File: config.mk
export PLATFORM = asap7
export DESIGN_NAME = seq_pattern_tx_flat
export DESIGN_NICKNAME = d
export VERILOG_FILES = /design/src/rtl/seq_pattern_tx_if.sv /design/src/rtl/seq_pattern_tx.sv /design/src/flat_wrapper.sv
export SDC_FILE = /design/constraint.sdc
export NUM_CORES = 1
export LEC_CHECK = 0
export BUFFER_PORTS_ARGS = -buffer_cell BUFx2_ASAP7_75t_R
export CORE_UTILIZATION = 56
export CORNER = TC
export DETAILED_ROUTE_END_ITERATION = 8
export PLACE_DENSITY_LB_ADDON = 0.12
export SKIP_CTS_REPAIR_TIMING = 1
export SYNTH_ARGS = -nofsm -noshare
export SYNTH_HDL_FRONTEND = slang
export SYNTH_SLANG_ARGS = --single-unit
File: constraint.sdc
# times in ps, capacitances in fF
create_clock -name clk -period 360 [get_ports clk]
set_clock_uncertainty 20 [all_clocks]
set_input_delay 36 -clock clk [delete_from_list [all_inputs] [get_ports clk]]
set_output_delay 36 -clock clk [all_outputs]
set_load 5 [all_outputs]
File: src/rtl/seq_pattern_tx_if.sv
// seq_pattern_tx_if
//   Request and serial-stream bundle for seq_pattern_tx.
//   master : the requesting side. It drives start, pattern, len and repeat_n.
//   slave  : the transmitter. It drives dout, dout_valid, ready, frame_done, done and err.
// Signals
//   start      request. It is taken only on an edge where ready=1.
//   pattern    bits to send. pattern[len-1] goes out first.
//   len        frame length in bits (1..MAX_LEN).
//   repeat_n   the number of frames sent is repeat_n+1.
//   dout       serial data. It is 0 whenever dout_valid=0.
//   dout_valid dout carries a frame bit in this cycle.
//   ready      the transmitter is idle and will take a start.
//   frame_done pulse on the last bit of each frame.
//   done       pulse in the cycle after the last bit of the last frame.
//   err        pulse when a start is rejected because len is illegal.
interface seq_pattern_tx_if #(
    parameter int unsigned MAX_LEN = 8,
    parameter int unsigned LEN_W   = 4,
    parameter int unsigned CNT_W   = 4
);
    logic               start;
    logic [MAX_LEN-1:0] pattern;
    logic [LEN_W-1:0]   len;
    logic [CNT_W-1:0]   repeat_n;
    logic               dout;
    logic               dout_valid;
    logic               ready;
    logic               frame_done;
    logic               done;
    logic               err;

    modport master (
        output start, pattern, len, repeat_n,
        input  dout, dout_valid, ready, frame_done, done, err
    );

    modport slave (
        input  start, pattern, len, repeat_n,
        output dout, dout_valid, ready, frame_done, done, err
    );
endinterface

File: src/rtl/seq_pattern_tx.sv
// seq_pattern_tx
//   Serial bit-pattern transmitter. It shifts a captured pattern out MSB-first onto a
//   1-bit line. The frame can repeat repeat_n+1 times, with GAP_CYCLES idle cycles
//   between frames. It drives the din stream of the seq_fsm sequence detector.
// Ports
//   clk    rising-edge clock
//   reset  synchronous, active-high reset
//   bus    seq_pattern_tx_if.slave. It carries start/pattern/len/repeat_n in and
//          dout/dout_valid/ready/frame_done/done/err out. All outputs are registered.
// Configuration
//   SEQ_TX_PARITY_EN : when this macro is defined, each frame gets one extra even-parity
//                      bit after pattern[0], and frame_done moves to that bit.
module seq_pattern_tx #(
    parameter int unsigned MAX_LEN    = 8,
    parameter int unsigned LEN_W      = 4,
    parameter int unsigned CNT_W      = 4,
    parameter int unsigned GAP_CYCLES = 1
) (
    input  logic           clk,
    input  logic           reset,
    seq_pattern_tx_if.slave bus
);

    localparam int unsigned GAP_W = (GAP_CYCLES > 1) ? $clog2(GAP_CYCLES) : 1;
    localparam logic [GAP_W-1:0] GAP_LOAD = GAP_W'((GAP_CYCLES > 0) ? GAP_CYCLES - 1 : 0);
    localparam logic [LEN_W:0]   MAX_LEN_EXT = (LEN_W + 1)'(MAX_LEN);

    localparam logic [2:0] ST_IDLE   = 3'd0;
    localparam logic [2:0] ST_SHIFT  = 3'd1;
    localparam logic [2:0] ST_GAP    = 3'd2;
    localparam logic [2:0] ST_DONE   = 3'd3;
`ifdef SEQ_TX_PARITY_EN
    localparam logic [2:0] ST_PARITY = 3'd4;
`endif

    logic [2:0]         state_q, state_d;
    logic [MAX_LEN-1:0] pat_q, pat_d;
    logic [LEN_W-1:0]   len_q, len_d;
    logic [LEN_W-1:0]   bit_q, bit_d;      // index of the next pattern bit to send
    logic [CNT_W-1:0]   frm_q, frm_d;      // frames left after the current one
    logic [GAP_W-1:0]   gap_q, gap_d;
    logic               dout_q, dout_d;
    logic               valid_q, valid_d;
    logic               ready_q, ready_d;
    logic               fdone_q, fdone_d;
    logic               done_q, done_d;
    logic               err_q, err_d;
`ifdef SEQ_TX_PARITY_EN
    logic               par_q, par_d;      // running XOR of the bits sent in this frame
`endif

    logic [MAX_LEN-1:0] shifted;
    logic               len_ok;
    logic               frame_end;

    always_comb begin
        state_d   = state_q;
        pat_d     = pat_q;
        len_d     = len_q;
        bit_d     = bit_q;
        frm_d     = frm_q;
        gap_d     = gap_q;
        dout_d    = 1'b0;
        valid_d   = 1'b0;
        ready_d   = 1'b0;
        fdone_d   = 1'b0;
        done_d    = 1'b0;
        err_d     = 1'b0;
        frame_end = 1'b0;
`ifdef SEQ_TX_PARITY_EN
        par_d     = par_q;
`endif
        shifted = pat_q >> bit_q;
        len_ok  = (bus.len != '0) && ({1'b0, bus.len} <= MAX_LEN_EXT);

        case (state_q)
            ST_IDLE: begin
                ready_d = 1'b1;
                // ready_q is 0 in the cycle after done, so a start there is ignored.
                if (ready_q && bus.start) begin
                    if (len_ok) begin
                        pat_d   = bus.pattern;
                        len_d   = bus.len;
                        frm_d   = bus.repeat_n;
                        bit_d   = bus.len - LEN_W'(1);
                        state_d = ST_SHIFT;
                        ready_d = 1'b0;
`ifdef SEQ_TX_PARITY_EN
                        par_d   = 1'b0;
`endif
                    end else begin
                        err_d = 1'b1;
                    end
                end
            end
            ST_SHIFT: begin
                dout_d  = shifted[0];
                valid_d = 1'b1;
`ifdef SEQ_TX_PARITY_EN
                par_d   = par_q ^ shifted[0];
`endif
                if (bit_q == '0) begin
`ifdef SEQ_TX_PARITY_EN
                    state_d = ST_PARITY;
`else
                    fdone_d   = 1'b1;
                    frame_end = 1'b1;
`endif
                end else begin
                    bit_d = bit_q - LEN_W'(1);
                end
            end
`ifdef SEQ_TX_PARITY_EN
            ST_PARITY: begin
                dout_d    = par_q;
                valid_d   = 1'b1;
                fdone_d   = 1'b1;
                frame_end = 1'b1;
            end
`endif
            ST_GAP: begin
                if (gap_q == '0) begin
                    state_d = ST_SHIFT;
                end else begin
                    gap_d = gap_q - GAP_W'(1);
                end
            end
            ST_DONE: begin
                done_d  = 1'b1;
                state_d = ST_IDLE;
            end
            default: state_d = ST_IDLE;
        endcase

        // The last bit of a frame has gone out: re-arm for the next frame or finish.
        if (frame_end) begin
            bit_d = len_q - LEN_W'(1);
`ifdef SEQ_TX_PARITY_EN
            par_d = 1'b0;
`endif
            if (frm_q != '0) begin
                frm_d = frm_q - CNT_W'(1);
                if (GAP_CYCLES > 0) begin
                    state_d = ST_GAP;
                    gap_d   = GAP_LOAD;
                end else begin
                    state_d = ST_SHIFT;
                end
            end else begin
                state_d = ST_DONE;
            end
        end
    end

    always_ff @(posedge clk) begin
        if (reset) begin
            state_q <= ST_IDLE;
            pat_q   <= '0;
            len_q   <= '0;
            bit_q   <= '0;
            frm_q   <= '0;
            gap_q   <= '0;
            dout_q  <= 1'b0;
            valid_q <= 1'b0;
            ready_q <= 1'b1;
            fdone_q <= 1'b0;
            done_q  <= 1'b0;
            err_q   <= 1'b0;
`ifdef SEQ_TX_PARITY_EN
            par_q   <= 1'b0;
`endif
        end else begin
            state_q <= state_d;
            pat_q   <= pat_d;
            len_q   <= len_d;
            bit_q   <= bit_d;
            frm_q   <= frm_d;
            gap_q   <= gap_d;
            dout_q  <= dout_d;
            valid_q <= valid_d;
            ready_q <= ready_d;
            fdone_q <= fdone_d;
            done_q  <= done_d;
            err_q   <= err_d;
`ifdef SEQ_TX_PARITY_EN
            par_q   <= par_d;
`endif
        end
    end

    assign bus.dout       = dout_q;
    assign bus.dout_valid = valid_q;
    assign bus.ready      = ready_q;
    assign bus.frame_done = fdone_q;
    assign bus.done       = done_q;
    assign bus.err        = err_q;

endmodule

File: src/flat_wrapper.sv
// flat-port wrapper written by rule: the top's interface ports become plain ports
module seq_pattern_tx_flat 
#(
    parameter int unsigned MAX_LEN    = 8,
    parameter int unsigned LEN_W      = 4,
    parameter int unsigned CNT_W      = 4,
    parameter int unsigned GAP_CYCLES = 1
)
  (clk, reset, bus_start, bus_pattern, bus_len, bus_repeat_n, bus_dout, bus_dout_valid, bus_ready, bus_frame_done, bus_done, bus_err);
  seq_pattern_tx_if #(.MAX_LEN(MAX_LEN), .LEN_W(LEN_W), .CNT_W(CNT_W)) bus_i ();
  input  logic clk;
  input  logic reset;
  input wire logic [$bits(bus_i.start)-1:0] bus_start;
  input wire logic [$bits(bus_i.pattern)-1:0] bus_pattern;
  input wire logic [$bits(bus_i.len)-1:0] bus_len;
  input wire logic [$bits(bus_i.repeat_n)-1:0] bus_repeat_n;
  output wire logic [$bits(bus_i.dout)-1:0] bus_dout;
  output wire logic [$bits(bus_i.dout_valid)-1:0] bus_dout_valid;
  output wire logic [$bits(bus_i.ready)-1:0] bus_ready;
  output wire logic [$bits(bus_i.frame_done)-1:0] bus_frame_done;
  output wire logic [$bits(bus_i.done)-1:0] bus_done;
  output wire logic [$bits(bus_i.err)-1:0] bus_err;
  assign bus_i.start = bus_start;
  assign bus_i.pattern = bus_pattern;
  assign bus_i.len = bus_len;
  assign bus_i.repeat_n = bus_repeat_n;
  assign bus_dout = bus_i.dout;
  assign bus_dout_valid = bus_i.dout_valid;
  assign bus_ready = bus_i.ready;
  assign bus_frame_done = bus_i.frame_done;
  assign bus_done = bus_i.done;
  assign bus_err = bus_i.err;
  seq_pattern_tx #(.MAX_LEN(MAX_LEN), .LEN_W(LEN_W), .CNT_W(CNT_W), .GAP_CYCLES(GAP_CYCLES)) u_core (.clk(clk), .reset(reset), .bus(bus_i));
endmodule
=== Word-level counts from Yosys, hierarchy flattened ===
Cells that the tools add are included.
Widths: inputs -> output; s select.

* Logic and storage cells: 69
* Bits of input ports: 19
* Flip-flop bits (word level): 30

* Bitwise logic cells: 3
* Reduce and logical (&&, ||, !) cells: 12
* Muxes and demuxes: 27
* Equality and inequality tests: 8
* Order comparisons: 1
* Shift-type cells: 1
* Add/sub/neg operators: 5

{| class="wikitable"
|+ Operators with widths
! cell !! number
|-
| $mux 4 || 9
|-
| $sub 4x1->4 const B || 4
|-
| $mux 1 || 12
|-
| $mux 3 || 4
|-
| $pmux 3 s3 || 1
|-
| $pmux 4 s2 || 1
|-
| $reduce_and 4->1 || 2
|-
| $reduce_bool 4->1 || 2
|-
| $shr 8x4->1 || 1
|-
| $eq 3x2->1 const B || 2
|-
| $ne 3x1->1 const B || 2
|-
| $le 4x4->1 const B || 1
|-
| $logic_not 4->1 || 1
|-
| $eq 3x1->1 const B || 1
|-
| $logic_not 3->1 || 1
|-
| $ne 3x2->1 const B || 1
|-
| $ne 3x3->1 const B || 1
|-
| $not 1->1 || 3
|-
| $reduce_and 3->1 || 1
|-
| $reduce_bool 3->1 || 1
|-
| $reduce_or 3->1 || 1
|-
| $logic_and 1x1->1 || 2
|-
| $ne 2x1->1 const B || 1
|-
| $reduce_or 2->1 || 1
|-
| $sub 1x1->1 const B || 1
|}

=== Logic depth before layout (Yosys ltp) ===
Gate-level depths: netlist (run 1).

* Word-level depth: 7
* Gate-level depth with buffers: 7
* Gate-level depth less buffers: 5

=== Worst setup path before layout (run 1) ===
No wires, ideal clock.

* Path kind: register -> register
* Start point: reg u_core.state_q[1]
* End point: reg u_core.frm_q[1]
* Stages on the path, launching flop included: 6
* Path buffers: 0
* Setup slack: 81.0 ps
* Setup time: 20.5 ps
* Clock period less this slack: 279.0 ps
* Arrival time: 238.5 ps
* Data required time: 319.5 ps
* Path through: DFFHQNx1 INVx1 OR5x1 AO21x2 OA211x2 AOI211x1

* Cells in the longest elaborated chain, start to end: 4
* Elaborated cells between the ends (all ways): 6
* Those cells by class: eq/ne (1); mux (4); reduce/logical (1)

{| class="wikitable"
|+ RTL lines
! what !! RTL line !! RTL
|-
| start, declared || seq_pattern_tx.sv:36 || <nowiki>logic [2:0] state_q, state_d;</nowiki>
|-
| start signal, assigned || seq_pattern_tx.sv:173 || <nowiki>state_q <= state_d;</nowiki>
|-
| $logic_not 3->1 || seq_pattern_tx.sv:76 || <nowiki>case (state_q)</nowiki>
|-
| $mux 4 || seq_pattern_tx.sv:76 ||
|-
| $mux 4 || seq_pattern_tx.sv:141 || <nowiki>if (frm_q != '0) begin</nowiki>
|-
| $mux 4 * || seq_pattern_tx.sv:136 || <nowiki>if (frame_end) begin</nowiki>
|-
| end signal, assigned || seq_pattern_tx.sv:177 || <nowiki>frm_q <= frm_d;</nowiki>
|-
| end, declared || seq_pattern_tx.sv:40 || <nowiki>logic [CNT_W-1:0] frm_q, frm_d;</nowiki>
|}

Every way passes the cells marked *; elsewhere a longest branch is shown, timed or not.
A chain may end at the register's enable or synchronous reset.

=== Worst setup path in the final report (run 1) ===
* Start point: reg u_core.bit_q[0]
* End point: reg u_core.frm_q[1]

* Cells in the longest elaborated chain, start to end: 4

{| class="wikitable"
|+ RTL lines
! what !! RTL line !! RTL
|-
| start, declared || seq_pattern_tx.sv:39 || <nowiki>logic [LEN_W-1:0] bit_q, bit_d;</nowiki>
|-
| start signal, assigned || seq_pattern_tx.sv:176 || <nowiki>bit_q <= bit_d;</nowiki>
|-
| $logic_not 4->1 || seq_pattern_tx.sv:102 || <nowiki>if (bit_q == '0) begin</nowiki>
|-
| $mux 1 || seq_pattern_tx.sv:102 ||
|-
| $mux 1 || seq_pattern_tx.sv:76 ||
|-
| $mux 4 || seq_pattern_tx.sv:136 ||
|}

No other way between the ends.

==> results_dict.tcl, run 1 <==
set metrics [dict create \
    syn-cell-area_um2 21.6 \
    max_clock_freq_mhz 3280 \
    chipWidth_um 8.21 \
    synthSimpleGateAreaFrac_pct 20.7 \
    drive_gt1_share_pct 42.0 \
    drtAntennaViolNets 0 \
    first_pass_iters 4 \
    rsz0062_at_grt "false" \
    finalHoldViolations 0 \
    drtIter0Drc 37 \
    start_kind "flip-flop" \
    num_vias 1669 \
    tightest_slew_ps 104 \
    hpwl_um 292 \
    clockRootBuffer "BUFx2" \
    powerDensity_nw_per_um2 10600 \
    die_area_um2 67.4 \
    drv_cap 0 \
    synth_xor_area_share_pct 2.97 \
    synth_seq_cells 29 \
    yosysWarnings 1 \
    synth_nets 188 \
    clk_pin_slew_ps 29 \
    overflow 0 \
    final.min_clock_period_ps 304 \
    grt_usage_pct 7.82 \
    areaGrowthSynthToFinish_pct 21.6 \
    hp-class "in -> reg" \
    slew_headroom_pct 67.4 \
    drt-m2-wl_um 147 \
    clk_latency_ps 51 \
    clockBufferDepth 2 \
    grt_pass1_vias 1555 \
    diodes 0 \
    wl_m3_um 195 \
    start_util_pct 59.0 \
    rows 22 \
    crit_path_end_kind "flip-flop" \
    final_nets 230 \
    status "complete, no violations" \
    synthTopCellsByArea "DFFHQNx1 39%, OA211x2 12%, NAND2x1 5.7%, AO21x1 5.3%, INVx1 5.1%" \
    syn_area_per_cell_um2 0.128 \
    gp_congestion 0.493 \
    synth_fa_ha_area_share_pct 0 \
    cts-buffers-inserted 5 \
    peakVddDrop_mv 2.76 \
    critical_path_class "reg -> reg" \
    synth_top_area_share_pct 39.2 \
    grt_max_degree 19 \
    io_pins 25 \
    ys_seq_area_share_pct 39.2 \
    final_cell_mix "46 x BUFx2, 29 x DFFHQNx1, 25 x INVx1, 22 x OA211x2, 14 x NAND2x1" \
    cp.required_ps 376 \
    synth_compound_area_share_pct 28.3 \
    htreeDepth 2 \
    port_buffers 24 \
    drv_slew 0 \
    routedWlPerCell_um 1.57 \
    post-route-util_pct 71.7 \
    grt_pass1_wl_um 660 \
    finalSetupViolCount 0 \
    drc 0 \
    cts_tree "done" \
    synth_comb_area_leader "compound AO/OA/AOI/OAI gates" \
    post-route-period-util_pct 84.6 \
    die_h_um 8.21 \
    synth_top_cell_by_area "DFFHQNx1" \
    leakage_nw 21.7 \
    final_common_cell "BUFx2" \
    wl_m4_um 44 \
    yosysUniqueCellTypes 29 \
    wl_um 402 \
    arrival_ps 321 \
    core_area_um2 36.6 \
    cts.sinks 29 \
    worstPathMaxFanout 10 \
    routed_via_density 6.52 \
    tns_ps 0 \
    synthCells 169 \
]
## critical path, stage by stage (launching register included)
cell and delay (ps):
DFFHQNx1 94, NAND2x2 16, OR5x1 61, AO21x2 39
OA211x2 41, AOI211x1 16
## power breakdown
group | switching (mW) | total [mW] | internal, mW
Sequential | 0.0110 | 0.122 | 0.111
Combinational | 0.0393 | 0.0815 | 0.0422
Clock | 0.0338 | 0.0737 | 0.0399
Total | 0.0841 | 0.277 | 0.193
## through the flow
stage | total power [mW] | instances | worst slack (ps) | hold WS [ps] | instance area, um^2
after global placement | 0.203 | 232 | 63.2 | 50.4 | 24.2
after detailed placement | 0.204 | 232 | 59.6 | 50.7 | 24.2
after CTS | 0.274 | 240 | 57.9 | -8.34 | 25.1
final | 0.277 | 256 | 55.5 | 3.78 | 26.2
after floorplan | 0.193 | 169 | 81.0 | 30.4 | 21.6
after global routing | 0.284 | 256 | 50.3 | 3.00 | 26.2
## path summary, 6_finish.rpt
| check | from | to | slack [ps] | cells after the start |
|---|---|---|---|---|
| max reg2reg | u_core.bit_q[0]$_SDFFE_PP0P_ | u_core.frm_q[1]$_SDFF_PP0_ | 56 | 5 |
| min | bus_repeat_n[2] | u_core.frm_q[2]$_SDFF_PP0_ | 4 | 4 |
| max | u_core.bit_q[0]$_SDFFE_PP0P_ | u_core.frm_q[1]$_SDFF_PP0_ | 56 | 5 |
| min reg2reg | u_core.bit_q[3]$_SDFFE_PP0P_ | u_core.bus.dout$_SDFF_PP0_ | 50 | 1 |
## routing by layer
metal | GRT usage [%] | up-vias | share of wire (%)
M6 | 0 | 0 | 0
M1 | - | 671 | -
M4 | 3.56 | 17 | 11
M7 | 0 | - | 0
M2 | 16.6 | 888 | 37
M3 | 15.0 | 93 | 49
M5 | 3.41 | 0 | 3.7
## cell families (layout without fill, tap and decap cells)
logic type             Yosys count  after routing
AO/OA/AOI/OAI                   53             53
AND/OR/NAND/NOR                 48             48
buffers and inverters           35             78
flip-flops                      29             29
XOR/XNOR                         4              4
## flip-flops by register name (all words and copies together), names as in the netlist
register               flops
u_core.bit_q               4
u_core.bus.done            1
u_core.bus.dout            1
u_core.bus.dout_valid      1
u_core.bus.err             1
u_core.bus.frame_done      1
u_core.bus.ready           1
u_core.frm_q               4
u_core.gap_q               1
u_core.len_q               4
u_core.pat_q               8
u_core.state_q             2
## Yosys cell counts (all sizes together)
library cell and number:
OR5 1, OR2 1, AO32 1, NAND2 15, AND2 4, OA21 2, OR3 8, NOR2 6
NAND3 2, AOI21 2, AO221 4, AO21 14, AOI22 2, BUF 9, OAI21 3, XNOR2 1
AOI211 3, XOR2 3, INV 26, DFFHQN 29, AND4 2, OA211 22, AND3 9
## area by class of cell
type	instances	area [um^2]
multi-input combinational	105	11.2
fill	191	10.3
sequential	29	8.46
timing repair buffer	44	3.27
tap	44	1.28
inverter	26	1.15
clock buffer	8	0.846
Power figures use the tool's default switching activity.
==> inputs of run 2 (changes only) <==
- ABC_AREA: not set -> 1
- CORE_UTILIZATION: 56 -> 57
- clock period: 360 -> 300 ps (I/O delays scaled with it)
==> run 2 against run 1 <==
Global-route usage decreased by 0.18 points. Via count is 3.7% higher. Highest routed layer unchanged. Routed wire length is 1.7% higher. Count of clock-buffer cells in the layout shrank 1. Clock power decreased by 12%. Critical path type unchanged. Critical path depth is 3 higher. Power increased by 8.6%. Area after synthesis is 10% higher. Largest power group unchanged. Combinational power up 20%.
==> results_dict.tcl, run 2 <==
set metrics [dict create \
    synthFlopType "DFFHQNx1" \
    wl_um 409 \
    critical_path_class "reg -> reg" \
    cts_tree "done" \
    routed_via_density 6.03 \
    chipWidth_um 8.46 \
    clockBufferDepth 2 \
    gp_congestion 0.476 \
    tightest_slew_ps 68.2 \
    max_clock_freq_mhz 3560 \
    routedWlPerCell_um 1.43 \
    finalSetupViolCount 0 \
    final.setup.worst_slack_ps 18.9 \
    place_ws_ps 17.2 \
    ys_seq_area_share_pct 35.6 \
    yosysWarnings 1 \
    core_area_um2 39.9 \
    final.min_clock_period_ps 281 \
    grt_pass1_vias 1626 \
    overflow 0 \
    cp.required_ps 317 \
    crit_path_end_kind "flip-flop" \
    crit_family "simple AND/OR/NAND/NOR gates" \
    multi_input_area_um2 12.2 \
    fillers 220 \
    areaGrowthSynthToFinish_pct 20.7 \
    rows 23 \
    slowest_delay_ps 65 \
    cts.sinks 29 \
    status "complete, no violations" \
    powerDensity_nw_per_um2 10500 \
    largest_register_ffs 8 \
    largest_register "u_core.pat_q" \
    clk_pin_slew_ps 30 \
    final_nets 260 \
    finalHoldViolations 0 \
    grt_max_degree 15 \
    power_uw 301 \
    synthTopCellsByArea "DFFHQNx1 36%, AOI21x1 12%, OA21x2 11%, OAI21x1 6.4%, INVx1 5.9%" \
    port_buffers 24 \
    hpwl_um 308 \
    peakVddDrop_mv 3.55 \
    final_common_cell "BUFx2" \
    first_pass_iters 3 \
    start_kind "flip-flop" \
    hp-class "in -> reg" \
    final_cell_mix "57 x BUFx2, 32 x INVx1, 29 x DFFHQNx1, 25 x OA21x2, 25 x AOI21x1" \
    synth_seq_cells 29 \
    num_vias 1730 \
    arrival_ps 298 \
    io_pins 25 \
    synth_nets 204 \
    synth_most_common_cell "INVx1" \
    critPathMostFrequentCell "AOI21x1" \
    syn-cell-area_um2 23.8 \
    drv_cap 0 \
    drtAntennaViolNets 0 \
    clk_latency_ps 51 \
    drive_gt1_share_pct 43.2 \
    slew_headroom_pct 78.7 \
    drtIter0Drc 31 \
    die_h_um 8.46 \
    start_util_pct 59.6 \
    post-route-period-util_pct 93.7 \
    cp_cell_sequence "BUFx6f -> INVx8 -> NAND3x2 -> NOR2x2 -> AOI21x1 -> AND3x2 -> NOR2x1 -> AOI21x1" \
    synth_top_cell_by_area "DFFHQNx1" \
    seqCellArea_um2 8.46 \
    tns_ps 0 \
    critPathBufInv 2 \
    rsz0062_at_grt "false" \
    synthCells 185 \
    worstPathMaxFanout 9 \
    die_area_um2 71.6 \
    htreeDepth 2 \
    synth_top_area_share_pct 35.6 \
    yosys-top-cells-count "32 x INVx1, 29 x DFFHQNx1, 25 x AOI21x1, 25 x OA21x2, 13 x OAI21x1" \
    grt_usage_pct 7.64 \
    async_flop_share_pct 0 \
    clockRootBuffer "BUFx2" \
    cts-buffers-inserted 5 \
    drv_slew 0 \
    crit_path_top_delay_cell "DFFHQNx1" \
    syn_area_per_cell_um2 0.129 \
    diodes 0 \
    drc 0 \
    leakage_nw 24.2 \
    yosysUniqueCellTypes 28 \
    grt_pass1_wl_um 666 \
]
==> run 2: final timing paths <==
path / startpoint / endpoint / slack, ps / cells past startpoint
hold reg to reg: u_core.pat_q[6]$_SDFFE_PP0P_ / u_core.pat_q[6]$_SDFFE_PP0P_ / 47 / 2
setup / recovery: u_core.state_q[0]$_SDFFE_PP0P_ / u_core.bit_q[2]$_SDFFE_PP0P_ / 19 / 8
setup reg to reg: u_core.state_q[0]$_SDFFE_PP0P_ / u_core.bit_q[2]$_SDFFE_PP0P_ / 19 / 8
hold / removal: reset / u_core.frm_q[0]$_SDFF_PP0_ / 2 / 3
==> run 2: power breakdown <==
group | switching [mW] | internal [mW] | total (mW)
Clock | 0.0384 | 0.0262 | 0.0646
Combinational | 0.0541 | 0.0434 | 0.0976
Sequential | 0.00862 | 0.130 | 0.139
Total | 0.101 | 0.200 | 0.301
==> run 2: worst register-to-register path, stage by stage (launching register included) <==
cell and delay [ps]:
DFFHQNx1 65, BUFx6f 28, INVx8 13, NAND3x2 17
NOR2x2 27, AOI21x1 32, AND3x2 39, NOR2x1 13
AOI21x1 14
==> run 2: logic make-up after synthesis <==
group / count (synthesis) / share of synthesized area, %
compound gates: 75 / 34.5
xor+xnor: 2 / 1.35
buf+inv: 45 / 13.1
flops: 29 / 35.6
simple gates: 34 / 15.5
==> run 2: final cells by class <==
cell class | count | area share (%)
clock buffer | 7 | 1.93
inverter | 35 | 5.79
multi-input combinational | 111 | 42.5
sequential | 29 | 29.5
tap | 46 | 4.67
timing repair buffer | 59 | 15.6
==> run 2: stage by stage <==
stage,util (%),area [um^2],std cells,hold slack (ps)
floorplan,-,23.8,185,7.40
global placement,65.6,26.2,253,35.8
detailed placement,65.6,26.2,253,37.2
CTS,67.0,26.7,260,-21.2
global route,71.9,28.7,287,0.405
finish,71.9,28.7,287,1.68
==> run 2: layer usage <==
layer	track usage [%]	wire length [um]	up-vias
M1	-	-	713
M2	13.4	138	903
M3	17.4	212	87
M4	3.24	36	27
M5	2.96	22	0
M6	0	0	0
M7	0	0	-
